[src/rtl/remote_comm_bridge.sv]
// Host-side UART command bridge: sends a 16-bit command as two 8N1 bytes (high byte first)
// and receives single-byte responses. Optional macro REMOTE_COMM_RESP_CHECK_EN adds resp_ack/resp_nak.
module remote_comm_bridge #(
    parameter int BAUD_DIV = 2604
) (
    input  logic        clk,
    input  logic        rst,
    input  logic        RX,
    output logic        TX,
    input  logic [15:0] cmd,
    input  logic        snd_cmd,
    output logic        cmd_snt,
    output logic        resp_rdy,
    output logic [7:0]  resp
`ifdef REMOTE_COMM_RESP_CHECK_EN
    ,
    output logic        resp_ack,
    output logic        resp_nak
`endif
);

    localparam int CNT_W = ($clog2(BAUD_DIV + 1) > 12) ? $clog2(BAUD_DIV + 1) : 12;
    localparam logic [CNT_W-1:0] BAUD_FULL = CNT_W'(BAUD_DIV);
    localparam logic [CNT_W-1:0] BAUD_LAST = CNT_W'(BAUD_DIV - 1);
    localparam logic [CNT_W-1:0] BAUD_HALF = CNT_W'(BAUD_DIV / 2);

    typedef enum logic [1:0] {
        IDLE,
        SEND_HI,
        SEND_LO
    } tx_state_e;

    tx_state_e        tx_state_q;
    logic [15:0]      hold_q;
    logic [9:0]       tx_shift_q;
    logic [CNT_W-1:0] tx_baud_q;
    logic [3:0]       tx_bit_q;
    logic             cmd_snt_q;

    logic             rx_meta_q;
    logic             rx_sync_q;
    logic             rx_prev_q;
    logic             rx_busy_q;
    logic [CNT_W-1:0] rx_baud_q;
    logic [3:0]       rx_bit_q;
    logic [7:0]       rx_shift_q;
    logic [7:0]       resp_q;
    logic             resp_rdy_q;

    // Send sequencer and transmitter. The shift register resets to all ones so TX idles high.
    // NOTE: every register here is updated with <= so all next-state terms see pre-edge values.
    always_ff @(posedge clk or posedge rst) begin
        if (rst) begin
            tx_state_q <= IDLE;
            hold_q     <= '0;
            tx_shift_q <= '1;
            tx_baud_q  <= '0;
            tx_bit_q   <= '0;
            cmd_snt_q  <= 1'b0;
        end else begin
            case (tx_state_q)
                IDLE: begin
                    if (snd_cmd) begin
                        hold_q     <= cmd;
                        cmd_snt_q  <= 1'b0;
                        tx_shift_q <= {1'b1, cmd[15:8], 1'b0};
                        tx_baud_q  <= BAUD_LAST;
                        tx_bit_q   <= '0;
                        tx_state_q <= SEND_HI;
                    end
                end
                SEND_HI, SEND_LO: begin
                    if (tx_baud_q != '0) begin
                        tx_baud_q <= tx_baud_q - 1'b1;
                    end else if (tx_bit_q != 4'd9) begin
                        tx_shift_q <= {1'b1, tx_shift_q[9:1]};
                        tx_bit_q   <= tx_bit_q + 4'd1;
                        tx_baud_q  <= BAUD_LAST;
                    end else if (tx_state_q == SEND_HI) begin
                        // Byte swap brings the low byte into the framing position with no idle gap.
                        hold_q     <= {hold_q[7:0], hold_q[15:8]};
                        tx_shift_q <= {1'b1, hold_q[7:0], 1'b0};
                        tx_bit_q   <= '0;
                        tx_baud_q  <= BAUD_LAST;
                        tx_state_q <= SEND_LO;
                    end else begin
                        cmd_snt_q  <= 1'b1;
                        tx_state_q <= IDLE;
                    end
                end
                default: tx_state_q <= IDLE;
            endcase
        end
    end

    // Receiver: two-flop synchronizer, mid-bit sampling from a half-bit initial count.
    always_ff @(posedge clk or posedge rst) begin
        if (rst) begin
            rx_meta_q  <= 1'b1;
            rx_sync_q  <= 1'b1;
            rx_prev_q  <= 1'b1;
            rx_busy_q  <= 1'b0;
            rx_baud_q  <= '0;
            rx_bit_q   <= '0;
            rx_shift_q <= '0;
            resp_q     <= '0;
            resp_rdy_q <= 1'b0;
        end else begin
            rx_meta_q <= RX;
            rx_sync_q <= rx_meta_q;
            rx_prev_q <= rx_sync_q;
            if (!rx_busy_q) begin
                if (rx_prev_q && !rx_sync_q) begin
                    rx_busy_q  <= 1'b1;
                    rx_baud_q  <= BAUD_HALF;
                    rx_bit_q   <= '0;
                    resp_rdy_q <= 1'b0;
                end
            end else if (rx_baud_q != CNT_W'(1)) begin
                rx_baud_q <= rx_baud_q - 1'b1;
            end else begin
                rx_baud_q <= BAUD_FULL;
                rx_bit_q  <= rx_bit_q + 4'd1;
                if (rx_bit_q == 4'd0) begin
                    if (rx_sync_q) begin
                        rx_busy_q <= 1'b0;
                    end
                end else if (rx_bit_q != 4'd9) begin
                    rx_shift_q <= {rx_sync_q, rx_shift_q[7:1]};
                end else begin
                    rx_busy_q <= 1'b0;
                    if (rx_sync_q) begin
                        resp_q     <= rx_shift_q;
                        resp_rdy_q <= 1'b1;
                    end
                end
            end
        end
    end

    assign TX       = tx_shift_q[0];
    assign cmd_snt  = cmd_snt_q;
    assign resp     = resp_q;
    assign resp_rdy = resp_rdy_q;

`ifdef REMOTE_COMM_RESP_CHECK_EN
    assign resp_ack = resp_rdy_q && (resp_q == 8'hA5);
    assign resp_nak = resp_rdy_q && (resp_q != 8'hA5);
`endif

endmodule

[config.mk]
export PLATFORM = ihp-sg13g2
export DESIGN_NAME = remote_comm_bridge
export DESIGN_NICKNAME = d
export VERILOG_FILES = /design/src/rtl/remote_comm_bridge.sv
export SDC_FILE = /design/constraint.sdc
export NUM_CORES = 1
export LEC_CHECK = 0
export ABC_AREA = 1
export BUFFER_PORTS_ARGS = -buffer_cell sg13g2_buf_2
export CAP_MARGIN = 20
export CORE_UTILIZATION = 40
export CTS_CLUSTER_SIZE = 4
export DETAILED_ROUTE_END_ITERATION = 8
export PLACE_DENSITY = 0.7
export SETUP_SLACK_MARGIN = 0.02
export SLEW_MARGIN = 5
export SYNTH_ARGS = -nofsm -noshare
export SYNTH_HDL_FRONTEND = slang
export SYNTH_SLANG_ARGS = --single-unit
[constraint.sdc]
create_clock -name clk -period 1.8 [get_ports clk]
set_input_delay 0.18 -clock clk [delete_from_list [all_inputs] [get_ports clk]]
set_output_delay 0.18 -clock clk [all_outputs]
set_load 0.01 [all_outputs]
==> run metrics, run 1 <==
status=finished with violations; failing checks=max-fanout violations; final hold vios=0; # clock sinks=81; worst endpoint required time=2.00 ns; worst-skew pair later-pin latency=0.33 ns; Metal3 Use GR=0.08978; Placed Area=7650 µm²; Design Power=4.104 mW; Synth Area per Inst=15.70 µm²; initial drt markers=166; Layout Nets=559; period utilisation layout=0.8428; RSZ-0062 raised after global routing=no; Slew @ Worst Pin=0.3344 ns; die span in y=170.0 µm; Hold Crit Class=in -> reg; share of cells above drive strength 1=0.1178; Max H-tree Level=4; DRC violations left=0; CP Class=reg -> reg; DRT Pass-1 Iters=4; Hold Path Depth=3; max-fanout violation count=1; Area Overhead vs Synth=11.70%; Port Buffer Count=30; commonest non-fill, non-tap cells in the layout=108 x nand2_1, 81 x dfrbpq_1, 66 x inv_1, 64 x o21ai_1, 39 x buf_1; post-synthesis sequential area ratio=0.5446; slew margin rel.=0.8666; vias=3,251; count of cell types in the netlist=28; vias per cell=5.889; reg2reg path depth=11; Tmin final=1.517 ns; Longest Clk Path Bufs=2; first-pass GRT wire length=19,170 µm; Rows=35; Clk pin slew, worst setup/hold paths=0.03 ns; die width=170.0 µm; crit path cell chain=inv_1 > nor2_1 > nor2_2 > buf_1 > buf_1 > nand2b_1 > o21ai_1 > inv_1 > nand2_1 > o21ai_1 > o21ai_1; GR Overflow Total=0; combinational share of power=0.066; post-layout util=0.4578; sw frac=0.1674; Well Taps=0; CTS tree=done; maximum VDD drop=8.378 mV; busiest grt layer=Metal2; crit path max fanout=8; post-synthesis cell area=7287 µm²; Die ar.=28,890 µm²; post-detailed-routing wire length=11,380 µm; WP data arrival=1.72 ns; Final Cell Area=8139 µm²; worst stage delay on the critical path=0.24 ns; final setup fails=0; Placer Congestion=0.4908; cell internal pwr=3.416 mW; Ys Warns=1; antenna-violating nets left=0; setup_tns=0 ns; vias in the first global route=3,327; Metal4 Use GR=0; TritonCTS buffer count=17; Slowest-stage cell, CP=buf_1; Fin Clk Skew=0.007716 ns; CP Capture Type=flop; post-DP HPWL=8499 µm; Starting Density=0.4098; Sw Pwr=0.6868 mW; max_cap viols=0; CP dominant cell by count=o21ai_1; synthesized flop and latch total=81; PwrDens=504.2 nW/µm²; core area=17,780 µm²; initial antenna violation count=0; Lkg Pwr=636.1 nW; crit start category=flop; Slew Limit Fails=0; drt wl/cell=20.61 µm; syn nets=484; largest net degree at the start of global routing=17; Metal2 Use GR=0.1414; CTS root buf=buf_4; register share of total power=0.648; fmax=659.2 MHz; Total GRT Usage=0.05643; most common cell after layout, fill and taps aside=nand2_1; Synth Instances=464; I/O pins=31; Clk pwr share=0.286; ANT cells=0
cells in the mapped netlist:
library cell,n,area (µm²)
nor3_1,6,54.43
mux2_1,9,163.3
buf_2,4,36.29
buf_4,4,58.06
inv_2,2,14.52
inv_1,52,283.0
nor2_1,27,196.0
xnor2_1,4,58.06
nor2_2,6,65.32
nand2_1,108,783.8
nor4_1,2,21.77
nand3_1,31,281.2
nand3b_1,3,38.10
nor3_2,1,16.33
xor2_1,2,29.03
a21oi_1,9,81.65
a22oi_1,2,21.70
nand2_2,4,43.55
inv_8,1,18.14
nand2b_2,1,14.52
buf_8,4,94.35
buf_1,4,29.03
a21o_1,2,25.40
nand4_1,16,174.2
nor2b_1,2,18.14
dfrbpq_1,81,3968
nand2b_1,13,117.9
o21ai_1,64,580.6
logic make-up (layout without fill, tap and decap cells):
logic type	after synthesis	after routing	share of synthesized area
AO/OA/AOI/OAI	77	77	0.09735
XOR/XNOR	6	6	0.01195
buffers and inverters	71	159	0.07321
flip-flops	81	81	0.5446
multiplexers	9	9	0.02241
AND/OR/NAND/NOR	220	220	0.2505
cell type report:
type	count	area (µm²)
clock buffers	17	391.9
clock inverters	15	81.65
fillers	1085	9642
inverters	55	317.5
multi-input cells	312	2785
flip-flops and latches	81	3968
repair buffers	72	595.1
metrics by stage:
step / instances / setup WS (ns) / hold WS [ns]
after floorplan: 464 / 0.6462 / 0.1836
after global placement: 519 / 0.3297 / 0.1874
after detailed placement: 519 / 0.3071 / 0.1917
after CTS: 552 / 0.2891 / 0.03525
after global routing: 552 / 0.1207 / 0.03590
final: 552 / 0.2829 / 0.05466
power groups by stage:
stage / Clock [mW] / Sequential [mW] / Combinational, mW
CTS: 1.20 / 2.66 / 0.272
global route: 1.29 / 2.67 / 0.304
floorplan: 0 / 2.67 / 0.205
finish: 1.17 / 2.66 / 0.270
global placement: 0 / 2.68 / 0.254
detailed placement: 0 / 2.68 / 0.269
registers in the layout (all words and copies together) (netlist names), 2 cells and up:
register	cells
rx_bit_q	4
tx_bit_q	4
tx_baud_q	12
tx_state_q	2
rx_baud_q	12
resp	8
tx_shift_q	9
rx_shift_q	8
hold_q	16
layer usage:
| metal | share of wire | routed length, µm | up-vias |
|---|---|---|---|
| Metal1 | - | - | 1746 |
| Metal2 | 0.53 | 6085 | 1471 |
| Metal3 | 0.45 | 5091 | 34 |
| Metal4 | 0.018 | 202 | 0 |
| Metal5 | 0 | 0 | - |
what timing repair did:
action | CTS | global route
endpoints found under the setup margin | 0 | 0
hold buffers | 1 | 0
endpoints found under the hold margin | 1 | 0
setup buffers | 0 | 0
resized for setup | 0 | 0
worst paths after layout:
path	start	endpoint	slack, ns
worst min-delay path	snd_cmd	tx_state_q[0]$_DFFE_PP0P_	0.05
worst max register to register	tx_state_q[1]$_DFFE_PP0P_	tx_shift_q[3]$_DFFE_PP1P_	0.28
min in group asynchronous	rst	tx_bit_q[3]$_DFFE_PP0P_	0.10
max in group asynchronous	rst	cmd_snt$_DFFE_PP0P_	1.15
worst max-delay path	tx_state_q[1]$_DFFE_PP0P_	tx_shift_q[3]$_DFFE_PP1P_	0.28
worst min register to register	rx_meta_q$_DFF_PP1_	rx_sync_q$_DFF_PP1_	0.20
critical path, delay by kind of cell, from the launching register on:
family | cells | cell delay, ns
compound gates | 3 | 0.21
buf+inv | 4 | 0.64
flops | 1 | 0.18
simple gates | 4 | 0.36
(Power assumes the default switching activity.)
==> run 2, diff against run 1 <==
--- a/config.mk
+++ b/config.mk
@@ -5,7 +5,7 @@
 export SDC_FILE = /design/constraint.sdc
 export NUM_CORES = 1
 export LEC_CHECK = 0
-export ABC_AREA = 1
+export ABC_AREA = 0
 export BUFFER_PORTS_ARGS = -buffer_cell sg13g2_buf_2
 export CAP_MARGIN = 20
 export CORE_UTILIZATION = 40
==> constraint.sdc (replaced) <==
create_clock -name clk -period 1.27 [get_ports clk]
set_input_delay 0.127 -clock clk [delete_from_list [all_inputs] [get_ports clk]]
set_output_delay 0.127 -clock clk [all_outputs]
set_load 0.01 [all_outputs]
==> run metrics, run 2 <==
status=finished with violations; failing checks=max-fanout violations, negative setup slack; Finished Layout Cells=530; Hold Path Depth=4; fraction of synthesized cell area taken by the top area cell type=0.5488; largest cells by area after synthesis=dfrbpq_1 55%, mux2_1 9.5%, a21oi_1 5.4%; FF-to-FF End=tx_shift_q[8]$_DFFE_PP1P_; CTS tree=done; crit path max fanout=8; fmax=733.4 MHz; max-fanout violation count=1; post-layout util=0.4943; Hold Crit Class=in -> reg; most common cell in the netlist=dfrbpq_1; syn nets=416; post-synth top area cell=dfrbpq_1; first-pass GRT wire length=20,090 µm; post-DP HPWL=8931 µm; post-synthesis sequential area ratio=0.5488; CP Class=reg -> reg; DRT Pass-1 Iters=4; commonest non-fill, non-tap cells in the layout=80 x dfrbpq_1, 64 x buf_1, 42 x buf_2, 38 x mux2_1, 37 x a21oi_1; most common cell after layout, fill and taps aside=dfrbpq_1; Ys Warns=1; die span in y=169.4 µm; Clk pin slew, worst setup/hold paths=0.04 ns; hold_sp=cmd[0]; worst-skew pair later-pin latency=0.33 ns; CTS root buf=buf_4; Slew Limit Fails=0; Starting Density=0.4081; share of cells above drive strength 1=0.1811; slew margin rel.=0.9065; worst endpoint required time=1.49 ns; vias in the first global route=3,299; Die ar.=28,710 µm²; initial antenna violation count=0; CP Capture Type=flop; Slew @ Worst Pin=0.2344 ns; TritonCTS buffer count=17; max_cap viols=0; post-detailed-routing wire length=12,230 µm; Reg with most FFs=hold_q; Max H-tree Level=4; core area=17,720 µm²; period utilisation layout=1.074; setup ws final=-0.09351 ns; drt wl/cell=23.08 µm; Total GRT Usage=0.06014; Lkg Pwr=614.5 nW; # clock sinks=81; vias per cell=6.151; Worst R2R Start=tx_baud_q[8]$_DFFE_PP0P_; Area Overhead vs Synth=21.13%; Hold Path End=hold_q[0]$_DFFE_PP0P_; antenna-violating nets left=0; largest net degree at the start of global routing=17; WP data arrival=1.58 ns; post-synthesis cell area=7230 µm²; GR Overflow Total=0; Largest register FFs=16; R2R setup slack=-0.09 ns; Rows=35; Port Buffer Count=30; final setup fails=24; top cells by count, synth=81 x dfrbpq_1, 43 x a21oi_1, 38 x mux2_1, 34 x nor2_1, 32 x o21ai_1; final hold vios=0; die width=169.4 µm; synthesized flop and latch total=81; Layout Nets=537; biggest regs=hold_q: 16 flops, rx_baud_q: 12 flops, tx_baud_q: 12 flops; count of cell types in the netlist=30; DRC violations left=0; Synth Area per Inst=18.26 µm²; reg2reg path depth=7; Synth Instances=396; initial drt markers=107; Longest Clk Path Bufs=2; RSZ-0062 raised after global routing=yes; PwrDens=770.6 nW/µm²; Well Taps=0; ANT cells=0; Tmin final=1.364 ns; Synth Flop Type=dfrbpq_1; Fin Clk Skew=0.003147 ns; crit start category=flop; vias=3,260; Placer Congestion=0.4791; I/O pins=31; Inst Count DP=482; maximum VDD drop=8.998 mV
==> run 2: changes by cell type after synthesis, sizes merged, moves of 4 or more <==
cell and delta:
inv -42, and2 +13, mux2 +29, nor4 +5, nor3 +15, o21ai -32, nor2b +6, nand4 -11
nand2 -97, nand3 -18, a21oi +36, or3 +4, or4 +4, a21o +9
==> run 2: how the worst max path moves through the flow <==
stage                                           end  cells past startpoint  slack [ns]                startpoint
after global routing          hold_q[7]$_DFFE_PP0P_                      8       -0.14  tx_baud_q[8]$_DFFE_PP0P_
final                     tx_shift_q[8]$_DFFE_PP1P_                      7       -0.09  tx_baud_q[8]$_DFFE_PP0P_
after detailed placement      hold_q[3]$_DFFE_PP0P_                      6       -0.08  tx_baud_q[8]$_DFFE_PP0P_
after global placement        hold_q[4]$_DFFE_PP0P_                      6       -0.04  tx_baud_q[8]$_DFFE_PP0P_
after floorplan               hold_q[2]$_DFFE_PP0P_                      7       -0.08  tx_baud_q[1]$_DFFE_PP0P_
after CTS                 tx_shift_q[8]$_DFFE_PP1P_                      7       -0.07  tx_baud_q[0]$_DFFE_PP0P_
==> run 2: cell type report <==
class                           instances  area, µm²
Clock buffer                           17      391.9
Clock inverter                         15      81.65
Fill cell                            1015       8960
Inverter                               13      72.58
Multi-Input combinational cell        283       3095
Sequential cell                        81       3970
Timing Repair Buffer                  121       1147
==> run 2: cell families (layout without fill, tap and decap cells) <==
kind of cell,Yosys count,after routing,synth area share
buf+inv,32,166,0.03614
xor+xnor,5,5,0.01004
compound gates,91,91,0.1225
mux,38,38,0.09536
simple gates,149,149,0.1872
flops,81,81,0.5488
==> run 2: metrics by stage <==
stage	area (µm²)	hold WS, ns	setup WS (ns)	TNS [ns]	power [mW]
2_1_floorplan	7249	0.1778	-0.08258	-0.5256	4.752
3_3_place_gp	7971	0.1858	-0.04079	-0.1919	4.982
3_5_place_dp	7971	0.1885	-0.07895	-0.9982	5.027
4_1_cts	8519	0.02567	-0.07420	-1.235	6.724
5_1_grt	8758	0.03054	-0.1424	-3.281	7.048
6_report	8758	0.04282	-0.09351	-1.375	6.749
==> run 2: timing repair <==
| action | CTS | global route |
|---|---|---|
| pin swaps | 2 | 11 |
| setup buffers | 0 | 15 |
| endpoints found under the hold margin | 1 | 0 |
| hold buffers | 1 | 0 |
| resized for setup | 10 | 24 |
| setup endpoints to repair | 34 | 52 |
==> run 2: where the power goes <==
part	switching (mW)	internal (mW)
clock	0.692	0.985
sequential	0.202	4.00
combinational	0.447	0.420
==> run 2: per-layer routing <==
metal   wire length (µm)  vias up  GRT usage
Metal2              6729     1463     0.1562
Metal4               248        7          0
Metal1                 -     1726          -
Metal5                17        -          0
Metal3              5237       64    0.09161
==> run 2: worst max-delay path, stage by stage, from the launching register on <==
cell and delay, ns:
dfrbpq_1 0.17, or4_1 0.21, or4_1 0.22, a221oi_1 0.19
buf_4 0.18, buf_8 0.09, and2_2 0.11, a21o_1 0.07
==> run 3, diff against run 2 <==
--- a/config.mk
+++ b/config.mk
@@ -12,6 +12,7 @@
 export CTS_CLUSTER_SIZE = 4
 export DETAILED_ROUTE_END_ITERATION = 8
 export PLACE_DENSITY = 0.7
+export REMOVE_ABC_BUFFERS = 1
 export SETUP_SLACK_MARGIN = 0.02
 export SLEW_MARGIN = 5
 export SYNTH_ARGS = -nofsm -noshare
==> run metrics, run 3 (same netlist as run 2, synthesis figures left out) <==
status=finished with violations; failing checks=max-fanout violations, negative setup slack; initial antenna violation count=0; crit start category=flop; Hold Path End=hold_q[12]$_DFFE_PP0P_; antenna-violating nets left=0; worst endpoint required time=1.48 ns; I/O pins=31; DRT Pass-1 Iters=4; core area=17,720 µm²; Starting Density=0.4081; fillcell total=1,011; Tmin final=1.325 ns; crit path max fanout=8; vias per cell=6.214; die span in y=169.4 µm; crit path cell chain=or4_1 > or4_1 > a221oi_1 > buf_8 > buf_16 > mux2_1; vias=3,250; PwrDens=778.1 nW/µm²; Clk pin slew, worst setup/hold paths=0.04 ns; Place WS=-0.07574 ns; Lkg Pwr=619.0 nW; post-layout util=0.4885; Inst Count DP=481; critical path buffer and inverter count=2; slew margin rel.=0.9071; Max H-tree Level=4; Hold Crit Class=in -> reg; commonest non-fill, non-tap cells in the layout=80 x dfrbpq_1, 59 x buf_1, 45 x buf_2, 40 x a21oi_1, 38 x mux2_1; largest net degree at the start of global routing=17; drt wl/cell=23.48 µm; R2R setup slack=-0.06 ns; Worst R2R Start=tx_baud_q[11]$_DFFE_PP0P_; Reg with most FFs=hold_q; CP Capture Type=flop; Slowest-stage cell, CP=or4_1; final setup fails=22; post-DP HPWL=8857 µm; CP Class=reg -> reg; TritonCTS buffer count=17; worst-skew pair later-pin latency=0.33 ns; reg2reg path depth=6; ANT cells=0; maximum VDD drop=5.909 mV; Layout Nets=530; max-fanout violation count=1; Rows=35; biggest regs=hold_q: 16 flops, rx_baud_q: 12 flops, tx_baud_q: 12 flops; DRC violations left=0; Slew Limit Fails=0; Final Cell Area=8655 µm²; Port Buffer Count=30; hold_sp=cmd[12]; setup ws final=-0.05506 ns; share of cells above drive strength 1=0.1625; initial drt markers=181; max_cap viols=0; Placed Area=7971 µm²; vias in the first global route=3,281; most common cell after layout, fill and taps aside=dfrbpq_1; WP data arrival=1.54 ns; post-detailed-routing wire length=12,280 µm; Die ar.=28,710 µm²; worst stage delay on the critical path=0.23 ns; Area Overhead vs Synth=19.70%; setup_tns=-0.5732 ns; Top delay family on crit path=simple AND/OR/NAND/NOR gates; RSZ-0062 raised after global routing=yes; FF-to-FF End=hold_q[3]$_DFFE_PP0P_; final hold vios=0; Total GRT Usage=0.05931; Fin Clk Skew=0.005154 ns; die width=169.4 µm; Crit path depth=6; CTS tree=done; CTS root buf=buf_4; GR Overflow Total=0; Finished Layout Cells=523; fmax=754.7 MHz; Largest register FFs=16; CP dominant cell by count=or4_1; Longest Clk Path Bufs=2; period utilisation layout=1.043; first-pass GRT wire length=19,820 µm; Placer Congestion=0.4725; # clock sinks=81; Hold Path Depth=4; Well Taps=0; Slew @ Worst Pin=0.2330 ns
-- run 3: report_power, final --
group | internal, mW | switching [mW]
sequential | 4.00 | 0.202
combinational | 0.404 | 0.434
clock | 0.984 | 0.706
total | 5.39 | 1.34
-- run 3: layout make-up --
class | instances | area (µm²) | area share
clock buffer | 17 | 391.9 | 0.04528
timing repair buffer | 114 | 1078 | 0.1245
sequential | 81 | 3970 | 0.4587
multi-input combinational | 283 | 3063 | 0.3539
clock inverter | 15 | 81.65 | 0.009434
inverter | 13 | 70.76 | 0.008176
-- run 3: metrics by stage --
step	power (mW)	hold slack (ns)
after floorplan	4.743	0.1778
after global placement	4.985	0.1848
after detailed placement	5.025	0.1845
after CTS	6.726	0.04436
after global routing	7.018	0.02358
final	6.734	0.05576
-- run 3: what timing repair did --
action | CTS | global route
setup buffers | 3 | 6
pin swaps | 3 | 8
hold endpoints to repair | 1 | 0
setup endpoints to repair | 34 | 51
gates resized for setup | 4 | 15
hold buffers | 1 | 0
-- run 3: worst max path at each step --
stage / startpoint / endpoint / slack [ns]
finish: tx_baud_q[11]$_DFFE_PP0P_ / hold_q[3]$_DFFE_PP0P_ / -0.06
global route: tx_baud_q[11]$_DFFE_PP0P_ / hold_q[4]$_DFFE_PP0P_ / -0.12
CTS: tx_baud_q[8]$_DFFE_PP0P_ / hold_q[6]$_DFFE_PP0P_ / -0.06
detailed placement: tx_baud_q[1]$_DFFE_PP0P_ / hold_q[3]$_DFFE_PP0P_ / -0.08
global placement: tx_baud_q[8]$_DFFE_PP0P_ / hold_q[6]$_DFFE_PP0P_ / -0.04
floorplan: tx_baud_q[0]$_DFFE_PP0P_ / hold_q[1]$_DFFE_PP0P_ / -0.84
-- run 3: per-layer routing --
layer	wire length, µm	vias to the layer above	global-route usage	share of wire
Metal3	5321	63	0.09246	0.43
Metal1	-	1704	-	-
Metal5	6	-	0	0.00049
Metal2	6668	1481	0.1512	0.54
Metal4	283	2	0	0.023
-- run 3: worst min-delay path, stage by stage --
cell and delay (ns):
buf_2 0.06, and2_1 0.06, a21oi_1 0.04, a21oi_1 0.06
